$ cat config.mk
export PLATFORM = ihp-sg13g2
export DESIGN_NAME = jk_cmd_sequencer
export DESIGN_NICKNAME = d
export VERILOG_FILES = /design/src/rtl/jk_cmd_sequencer.sv
export SDC_FILE = /design/constraint.sdc
export NUM_CORES = 1
export LEC_CHECK = 0
export BUFFER_PORTS_ARGS = -buffer_cell sg13g2_buf_2
export CAP_MARGIN = 20
export CORE_AREA = 35 35 98 101
export CTS_CLUSTER_SIZE = 8
export DETAILED_ROUTE_END_ITERATION = 8
export DIE_AREA = 0 0 133 136
export PLACE_DENSITY = 0.72
export REMOVE_ABC_BUFFERS = 1
export SLEW_MARGIN = 10
export SYNTH_ARGS = -nofsm -noshare
export SYNTH_HDL_FRONTEND = slang
export SYNTH_SLANG_ARGS = --single-unit
$ cat constraint.sdc
create_clock -name clk -period 1.1 [get_ports clk]
set_input_delay 0.11 -clock clk [delete_from_list [all_inputs] [get_ports clk]]
set_output_delay 0.11 -clock clk [all_outputs]
set_load 0.005 [all_outputs]
$ cat src/rtl/jk_cmd_sequencer.sv
// Command sequencer driving a downstream JK flop for len+1 edges per command, with a Q reference model.
// Define JK_SEQ_CHECK_EN to build the Q-vs-model checker (err/err_cnt); otherwise they are tied to 0.
module jk_cmd_sequencer #(
  parameter int CNT_W = 8,
  parameter int ERR_W = 8
) (
  input  logic             clk,
  input  logic             reset,
  input  logic             cmd_valid,
  output logic             cmd_ready,
  input  logic [1:0]       cmd_op,
  input  logic [CNT_W-1:0] cmd_len,
  output logic             j_out,
  output logic             k_out,
  output logic             busy,
  output logic             done,
  output logic             exp_q,
  input  logic             q_in,
  output logic             err,
  output logic [ERR_W-1:0] err_cnt
);

  typedef enum logic {IDLE, RUN} state_t;

  state_t           state, state_n;
  logic [1:0]       op, op_n;
  logic [CNT_W-1:0] remaining, remaining_n;
  logic             j_n, k_n, done_n, exp_q_n;

  assign cmd_ready = (state == IDLE);
  assign busy      = (state == RUN);

  always_ff @(posedge clk) begin
    if (reset) begin
      state     <= IDLE;
      op        <= 2'b00;
      remaining <= '0;
      j_out     <= 1'b0;
      k_out     <= 1'b0;
      done      <= 1'b0;
      exp_q     <= 1'b0;
    end else begin
      state     <= state_n;
      op        <= op_n;
      remaining <= remaining_n;
      j_out     <= j_n;
      k_out     <= k_n;
      done      <= done_n;
      exp_q     <= exp_q_n;
    end
  end

  always_comb begin
    state_n     = state;
    op_n        = op;
    remaining_n = remaining;
    j_n         = j_out;
    k_n         = k_out;
    done_n      = 1'b0;
    exp_q_n     = exp_q;
    case (state)
      IDLE: begin
        j_n = 1'b0;
        k_n = 1'b0;
        if (cmd_valid) begin
          op_n        = cmd_op;
          remaining_n = cmd_len;
          {j_n, k_n}  = cmd_op;
          state_n     = RUN;
        end
      end
      RUN: begin
        // The model advances on exactly the edges where the flop sees the latched op.
        case (op)
          2'b01:   exp_q_n = 1'b0;
          2'b10:   exp_q_n = 1'b1;
          2'b11:   exp_q_n = ~exp_q;
          default: exp_q_n = exp_q;
        endcase
        if (remaining != '0) begin
          remaining_n = remaining - CNT_W'(1);
        end else begin
          state_n = IDLE;
          j_n     = 1'b0;
          k_n     = 1'b0;
          done_n  = 1'b1;
        end
      end
      default: state_n = IDLE;
    endcase
  end

`ifdef JK_SEQ_CHECK_EN
  logic mismatch;
  assign mismatch = (q_in != exp_q);

  always_ff @(posedge clk) begin
    if (reset) begin
      err     <= 1'b0;
      err_cnt <= '0;
    end else if (mismatch) begin
      err <= 1'b1;
      if (err_cnt != {ERR_W{1'b1}}) err_cnt <= err_cnt + ERR_W'(1);
    end
  end
`else
  logic unused_q_in;
  assign unused_q_in = q_in;
  assign err         = 1'b0;
  assign err_cnt     = '0;
`endif

endmodule

==> results.toml, run 1 <==
[clock_tree]
cts_buffer_depth = 2
root_buffer = "buf_2"
cts_sinks = 15
cts_hold_buffers = 0
clk_pin_slew_ns = 0.05
clk_latency_ns = 0.19
cts_buffers = 5
ctsHtreeMaxLevel = 2
cts_tree = "done"

[power]
p_clk_frac = 0.170
leakage_nw = 128
vdd.ir_drop.worst_v = 0.00628
share_comb_of_total_power = 0.183
switching_share = 0.224
power.density_nw_per_um2 = 696
switching_power_mw = 0.286
p_int_mw = 0.987
p_total_mw = 1.27
p_seq_frac = 0.647

[drt]
metal2_length_mm = 1.90
drt-pass1-iter-count = 4
drcViolationCount = 0
drt-total-wl_mm = 3.48
wl_per_cell_um = 24.9
drtAntennaViolNets = 0
wl_metal3_mm = 1.54
drt_iter0_markers = 47
vias = 729
routed-wl-metal4_um = 47
routed_via_density = 5.21

[global_route]
antenna_found_initial = 0
grt_overflow = 0
grt_max_degree = 9
grt_pass1_wl_mm = 5.12
grt_pass1_vias = 778
track_usage = 0.0272

[worst_setup_path]
crit_path_max_incr_delay_ns = 0.24
crit_path_start_kind = "register"
arrival_ns = 1.04
crit_fanout = 4
path_delay_family = "simple AND/OR/NAND/NOR gates"
r2r_end = "remaining[3]"
cp.depth = 5
r2r_slack_ns = 0.12
cp.required_ns = 1.16
crit_path_start = "remaining[6]"
endpoint_kind = "register"
path_cells = "nor4_1 -> nand2_2 -> buf_1 -> a21o_1 -> a21oi_1"
timing.critical_path.buf_inv = 1
r2r-start = "remaining[6]"
crit_path_end = "remaining[3]"
worstSetupPathType = "register to register"
reg2reg_depth = 5
crit_path_top_delay_cell = "nor4_1"

[sta]
drv_fanout = 0
hold_violations = 0
maxSlewHeadroom = 0.903
tightest_slew_ns = 0.244
rsz0062_at_grt = "false"
clock.fmax_ghz = 1.02
setup_violations = 0
fin_skew_ns = 0.00336
tns_ns = 0
timing.final.crit_share = 0.889
maxSlewViolCount = 0
period_minus_slack_ns = 0.978

[final_layout]
drive_gt1_frac = 0.193
n_antenna_cell = 0
nNetsFinal = 155
area_growth_pct = 25.2
final_core_util = 0.481

[yosys]
syn_area_um2 = 1460
yosys-top-cells-area = "dfrbpq_1 50%, a21oi_1 6.8%, buf_1 5.5%"
post-synth-top-count-cell = "dfrbpq_1"
synth_top_cell_by_area = "dfrbpq_1"
avgSynthCellArea_um2 = 15.4
synth_common_cells = "15 x dfrbpq_1, 11 x a21oi_1, 11 x buf_1, 10 x nand2_1, 7 x a22oi_1"
syn_inst = 95
synth_seq_cells = 15
ys_types = 23
ys_seq_area_frac = 0.503
synth_flop_cell = "dfrbpq_1"
ys_warn_count = 1
synth_top_area_frac = 0.503

[die]
fp-row-count = 16
n_tap_cell = 0
core_area_um2 = 3800
die_area_um2 = 18100
start_util = 0.385
fp.dieH_um = 136
die_x_um = 133
io_pins = 29

[outcome]
status = "complete, no violations"

[place]
place.port_buffers = 18
dp_hpwl_mm = 2.88
gp_congestion = 0.502

[flow_run]
max-cap-violations = 0

[hold_path]
hp-class = "input port to register"
-- placed cells by master (no fill, tap or decap) --
master	Yosys	routed
o21ai_1	4	4
nand2_1	10	10
a21oi_1	11	11
dfrbpq_1	15	15
buf_2	0	24
a221oi_1	1	1
nand3_1	6	6
nand2b_1	1	1
a21o_1	2	2
nor2b_1	1	1
and3_1	3	3
tielo	1	9
a22oi_1	7	7
nor2_1	5	5
nor2b_2	1	1
nand3b_1	1	1
and2_1	3	3
nor4_2	1	1
tiehi	1	15
nor3_1	3	3
buf_1	11	9
nor4_1	3	3
nand2_2	1	1
inv_1	3	4
-- how the worst min path moves through the flow --
stage                      from            to  slack [ns]  depth (start not counted)
after floorplan           reset         j_out        0.16                          1
after global placement    k_out         k_out        0.29                          2
after detailed placement  reset  remaining[1]        0.29                          2
after CTS                 reset  remaining[1]        0.09                          2
after global routing      reset  remaining[1]        0.08                          2
final                     reset  remaining[1]        0.09                          2
-- sequential cells by signal, summed over array words and instances (netlist names) --
register / cells
k_out: 1
busy: 1
exp_q: 1
j_out: 1
op: 2
remaining: 8
done: 1
-- cell type report --
type / instances / area [um^2]
tie cells: 24 / 174
flip-flops and latches: 15 / 735
repair buffers: 28 / 238
clock buffers: 5 / 45.4
fillers: 246 / 1970
clock inverters: 1 / 5.44
inverters: 3 / 16.3
multi-input cells: 64 / 617
-- power groups by stage --
stage	logic, mW	clock network, mW	registers [mW]
2_1_floorplan	0.133	0	0.837
3_3_place_gp	0.222	0	0.833
3_5_place_dp	0.227	0	0.834
4_1_cts	0.229	0.223	0.824
5_1_grt	0.264	0.243	0.827
6_report	0.233	0.216	0.824
-- per-stage QoR --
step           setup slack, ns  hold WS [ns]  area, um^2  cells
6_report                 0.122        0.0908        1830    140
5_1_grt                0.00699        0.0816        1830    140
4_1_cts                 0.0691        0.0889        1820    139
3_5_place_dp             0.107         0.292        1770    133
3_3_place_gp             0.129         0.290        1770    133
2_1_floorplan            0.181         0.163        1540    106
-- per-layer routing --
layer   vias to the layer above  share of wire  track usage
Metal5                        -              0            0
Metal4                        0          0.013            0
Metal3                        7           0.44       0.0440
Metal2                      314           0.54       0.0674
Metal1                      408              -            -
-- cells by family (layout without fill, tap and decap cells) --
kind of cell	count (synthesis)	in the layout	share of synthesized area
AO/OA/AOI/OAI	25	25	0.172
other	2	24	0.00993
flip-flops	15	15	0.503
AND/OR/NAND/NOR	39	39	0.249
buffers and inverters	14	37	0.0658
-- timing repair --
item	in CTS	in global routing
setup buffers	0	1
hold endpoints to repair	0	0
endpoints found under the setup margin	0	2
resized for setup	0	0
Power figures use the tool's default switching activity.
==> run 2, diff against run 1 <==
--- a/config.mk
+++ b/config.mk
@@ -11,7 +11,7 @@
 export CTS_CLUSTER_SIZE = 8
 export DETAILED_ROUTE_END_ITERATION = 8
 export DIE_AREA = 0 0 133 136
-export PLACE_DENSITY = 0.72
+export PLACE_DENSITY = 0.58
 export REMOVE_ABC_BUFFERS = 1
 export SLEW_MARGIN = 10
 export SYNTH_ARGS = -nofsm -noshare
==> run 2 against run 1 <==
  * Combinational power is 3% higher
  * Non-clock buffer count grew 2
  * Final cell count rose by 1.4%
  * Flip-flop and latch count did not move
==> results.toml, run 2 (synthesis results as in run 1) <==
[outcome]
status = "complete, no violations"

[global_route]
grt_overflow = 0
track_usage = 0.0281
grt_max_degree = 9
grt_pass1_wl_mm = 5.28
grt_pass1_vias = 810
antenna_found_initial = 0

[die]
io_pins = 29
fp-row-count = 16
start_util = 0.385
n_tap_cell = 0
die_x_um = 133
fp.dieH_um = 136
core_area_um2 = 3800
die_area_um2 = 18100

[clock_tree]
cts_sinks = 15
root_buffer = "buf_2"
cts_buffer_depth = 2
cts_buffers = 5
cts_tree = "done"
ctsHtreeMaxLevel = 2
cts_resized = 0
cts_setup_buffers = 0
clk_pin_slew_ns = 0.05
clk_latency_ns = 0.19
cts_hold_buffers = 0

[worst_setup_path]
r2r_slack_ns = 0.09
path_cells = "nor4_2 -> buf_1 -> and2_1 -> nand3_1 -> a21oi_1"
path_delay_family = "simple AND/OR/NAND/NOR gates"
timing.critical_path.buf_inv = 1
worstSetupPathType = "register to register"
crit_path_top_delay_cell = "nor4_2"
crit_fanout = 4
crit_path_start_kind = "register"
arrival_ns = 1.08
crit_path_max_incr_delay_ns = 0.25
cp.required_ns = 1.17
endpoint_kind = "register"

[final_layout]
nNetsFinal = 157
final_common_cell = "buf_2"
fillCellCount = 251
final_core_util = 0.488
layout_common_cells = "23 x buf_2, 15 x dfrbpq_1, 15 x tiehi"
register_area_um2 = 735
area_growth_pct = 26.8
largest_register = "remaining"
n_antenna_cell = 0
largest_reg_flops = 8
multi_input_area_um2 = 628
top_regs = "remaining: 8 flops, op: 2 flops"
drive_gt1_frac = 0.190

[sta]
clock.fmax_ghz = 0.994
tns_ns = 0
timing.final.crit_share = 0.915
maxSlewViolCount = 0
fin_skew_ns = 0.00774
maxSlewHeadroom = 0.908
drv_fanout = 0
hold_violations = 0
tightest_slew_ns = 0.231
period_minus_slack_ns = 1.01
rsz0062_at_grt = "false"
fin_ws_ns = 0.0936
setup_violations = 0

[place]
gp_congestion = 0.497
dp_hpwl_mm = 2.97
place.port_buffers = 18
dpl_worst_slack_ns = 0.122

[drt]
drcViolationCount = 0
drt_iter0_markers = 24
routed_via_density = 5.34
drtAntennaViolNets = 0
wl_per_cell_um = 25.3
drt-total-wl_mm = 3.59
vias = 758
drt-pass1-iter-count = 4

[hold_path]
hp-class = "input port to register"

[power]
leakage_nw = 124
vdd.ir_drop.worst_v = 0.00287
power.density_nw_per_um2 = 697
p_total_mw = 1.29

[flow_run]
max-cap-violations = 0
## run 2: cell count changes in the layout (fill, tap and decap cells not counted), sizes merged
cell  before  now
buf       33   35
## run 2: path summary, 6_finish.rpt
path                      from           end  cells past startpoint
hold reg to reg          j_out         j_out                      2
setup reg to reg  remaining[3]  remaining[6]                      5
hold / removal           reset  remaining[1]                      2
setup / recovery  remaining[3]  remaining[6]                      5
## run 2: routing by layer
metal   GRT usage  up-vias  wire length [um]
Metal1          -      410                 -
Metal2     0.0657      341              1870
Metal3     0.0485        7              1700
Metal4          0        0                22
Metal5          0        -                 0
## run 2: worst register-to-register path: cells and delay by family, from the launching register on
kind,cells,stage delay [ns]
AO/OA/AOI/OAI,1,0.07
buffers and inverters,1,0.15
flip-flops,1,0.22
AND/OR/NAND/NOR,3,0.45
## run 2: layout make-up
class,instances,share of cell area
sequential,15,0.396
multi-input combinational,64,0.339
timing repair buffer,30,0.135
tie,24,0.0939
clock buffer,5,0.0245
inverter,3,0.00881
clock inverter,1,0.00294
## run 2: where the power goes
group / internal, mW / switching, mW / total [mW]
Combinational: 0.0975 / 0.143 / 0.241
Sequential: 0.799 / 0.0249 / 0.824
Clock: 0.0927 / 0.135 / 0.228
Total: 0.990 / 0.303 / 1.29
## run 2: metrics by stage
stage / cells / hold slack (ns) / cell area, um^2
global route: 142 / 0.0595 / 1850
finish: 142 / 0.0722 / 1850
global placement: 136 / 0.270 / 1790
detailed placement: 136 / 0.281 / 1790
CTS: 142 / 0.0721 / 1840
floorplan: 106 / 0.163 / 1540
==> run 3, diff against run 2 <==
--- a/config.mk
+++ b/config.mk
@@ -5,13 +5,14 @@
 export SDC_FILE = /design/constraint.sdc
 export NUM_CORES = 1
 export LEC_CHECK = 0
+export ABC_AREA = 1
 export BUFFER_PORTS_ARGS = -buffer_cell sg13g2_buf_2
 export CAP_MARGIN = 20
 export CORE_AREA = 35 35 98 101
 export CTS_CLUSTER_SIZE = 8
 export DETAILED_ROUTE_END_ITERATION = 8
 export DIE_AREA = 0 0 133 136
-export PLACE_DENSITY = 0.58
+export PLACE_DENSITY = 0.63
 export REMOVE_ABC_BUFFERS = 1
 export SLEW_MARGIN = 10
 export SYNTH_ARGS = -nofsm -noshare
==> run 3 against run 2 <==
  * The flow now finishes with violations (negative setup slack)
  * Count of clock-buffer cells in the layout is the same
  * Flip-flop and latch count is the same
  * Sequential power grew 1%
  * Design area grew 12%
  * Critical path type unchanged
  * Largest cell class unchanged
  * Largest power group unchanged
  * Highest routed layer unchanged
==> results.toml, run 3 <==
[place]
place_inst = 162
gp_congestion = 0.513
place.port_buffers = 18
dp_hpwl_mm = 2.85

[global_route]
grt_pass1_vias = 837
antenna_found_initial = 0
grt_max_degree = 9
grt_pass1_wl_mm = 5.39
track_usage = 0.0278
grt_overflow = 0

[yosys]
synthMuxAreaShare = 0
syn_area_um2 = 1650
yosys.area_share.simple = 0.336
synth_compound_area_frac = 0.0835
synth_xor_area_frac = 0
ys_warn_count = 1
synth_top_area_frac = 0.445
synth_comb_area_leader = "simple AND/OR/NAND/NOR gates"
post-synth-top-count-cell = "nand2_1"
synth_top_cell_by_area = "dfrbpq_1"
synth_common_cells = "29 x nand2_1, 17 x nor2_1, 15 x dfrbpq_1, 9 x buf_1, 9 x nand3_1"
syn_inst = 123
ys_seq_area_frac = 0.445
yosys-top-cells-area = "dfrbpq_1 45%, nand2_1 13%, nor2_1 7.5%"
ys_types = 21
synth_seq_cells = 15
synth_flop_cell = "dfrbpq_1"
avgSynthCellArea_um2 = 13.4

[clock_tree]
clk_latency_ns = 0.18
cts_buffer_depth = 2
clk_pin_slew_ns = 0.05
cts_tree = "done"
cts_sinks = 15
cts_buffers = 5
root_buffer = "buf_2"
ctsHtreeMaxLevel = 2
cts_hold_buffers = 0

[final_layout]
nNetsFinal = 187
n_antenna_cell = 0
layout_common_cells = "24 x buf_2, 22 x nand2_1, 15 x tiehi"
fillCellCount = 247
largest_reg_flops = 8
register_area_um2 = 742
largest_register = "remaining"
final_core_util = 0.547
final_common_cell = "buf_2"
area_growth_pct = 26.0
layout.cells.non_filler = 172
top_regs = "remaining: 8 flops, op: 2 flops"
multi_input_area_um2 = 742
drive_gt1_frac = 0.308

[sta]
maxSlewHeadroom = 0.927
fin_skew_ns = 0.00537
tightest_slew_ns = 0.183
rsz0062_at_grt = "true"
setup_violations = 8
maxSlewViolCount = 0
period_minus_slack_ns = 1.16
clock.fmax_ghz = 0.860
drv_fanout = 0
hold_violations = 0
fin_ws_ns = -0.0626
hold_slack_ns = 0.114
timing.final.crit_share = 1.06

[die]
die_x_um = 133
die_area_um2 = 18100
core_area_um2 = 3800
fp-row-count = 16
start_util = 0.434
fp.dieH_um = 136
n_tap_cell = 0
io_pins = 29

[flow_run]
max-cap-violations = 0

[drt]
drtAntennaViolNets = 0
wl_per_cell_um = 20.7
drt_iter0_markers = 36
drt-pass1-iter-count = 4
drt-total-wl_mm = 3.56
routed_via_density = 4.72
vias = 812
drcViolationCount = 0

[worst_setup_path]
path_delay_family = "simple AND/OR/NAND/NOR gates"
crit_fanout = 8
endpoint_kind = "register"
path_cells = "nor2_2 -> nand3_1 -> nor3_2 -> nand3_1 -> nand2_2 -> nand2_2 -> buf_8 -> nand2_2 -> nand2_2 -> nor2_2"
timing.critical_path.buf_inv = 1
worstSetupPathType = "register to register"
crit_path_max_incr_delay_ns = 0.20
crit_path_top_delay_cell = "dfrbpq_2"
cp.required_ns = 1.17
crit_path_start_kind = "register"
crit_top_cell = "nand2_2"
arrival_ns = 1.23

[power]
p_total_mw = 1.35
power.density_nw_per_um2 = 647
leakage_nw = 112
vdd.ir_drop.worst_v = 0.00667

[hold_path]
hp-class = "input port to register"

[outcome]
violations = "negative setup slack"
status = "finished with violations"
-- run 3: routing by layer --
| layer | routed length, um | GRT usage | share of wire |
|---|---|---|---|
| Metal4 | 108 | 0 | 0.030 |
| Metal3 | 1700 | 0.0506 | 0.48 |
| Metal5 | 0 | 0 | 0 |
| Metal2 | 1750 | 0.0619 | 0.49 |
-- run 3: what timing repair did --
item,in CTS,in global routing
pin swaps,1,8
setup buffers,2,2
resized for setup,4,16
endpoints found under the setup margin,6,11
gates cloned,0,0
-- run 3: cells by family after synthesis --
group / Yosys count
AO/OA/AOI/OAI: 15
other: 2
buffers and inverters: 23
AND/OR/NAND/NOR: 68
flip-flops: 15
-- run 3: layout make-up --
class | instances | share of cell area
clock inverter | 1 | 0.00262
inverter | 10 | 0.0279
clock buffer | 5 | 0.0218
tie | 24 | 0.0837
timing repair buffer | 34 | 0.151
multi-input combinational | 83 | 0.357
sequential | 15 | 0.357
-- run 3: final timing paths --
check,startpoint,endpoint,slack (ns),depth (start not counted)
setup / recovery,remaining[1],remaining[2],-0.06,10
hold / removal,reset,op[0],0.11,2
setup reg to reg,remaining[1],remaining[2],-0.06,10
hold reg to reg,k_out,k_out,0.31,2
-- run 3: power breakdown --
group / switching, mW / internal [mW]
clock network: 0.121 / 0.0925
registers: 0.0237 / 0.808
logic: 0.172 / 0.130
total: 0.316 / 1.03
-- run 3: worst register-to-register path, stage by stage (launching register included) --
cell,delay [ns]
dfrbpq_2,0.20
nor2_2,0.07
nand3_1,0.15
nor3_2,0.13
nand3_1,0.12
nand2_2,0.06
nand2_2,0.08
buf_8,0.11
nand2_2,0.03
nand2_2,0.05
nor2_2,0.05
-- run 3: stage by stage --
step	worst slack, ns	area, um^2	setup TNS (ns)
6_report	-0.0626	2080	-0.409
5_1_grt	-0.162	2080	-1.31
4_1_cts	-0.00786	2000	-0.00786
3_5_place_dp	0.00496	1920	0
3_3_place_gp	0.00911	1920	0
2_1_floorplan	-0.0456	1660	-0.224
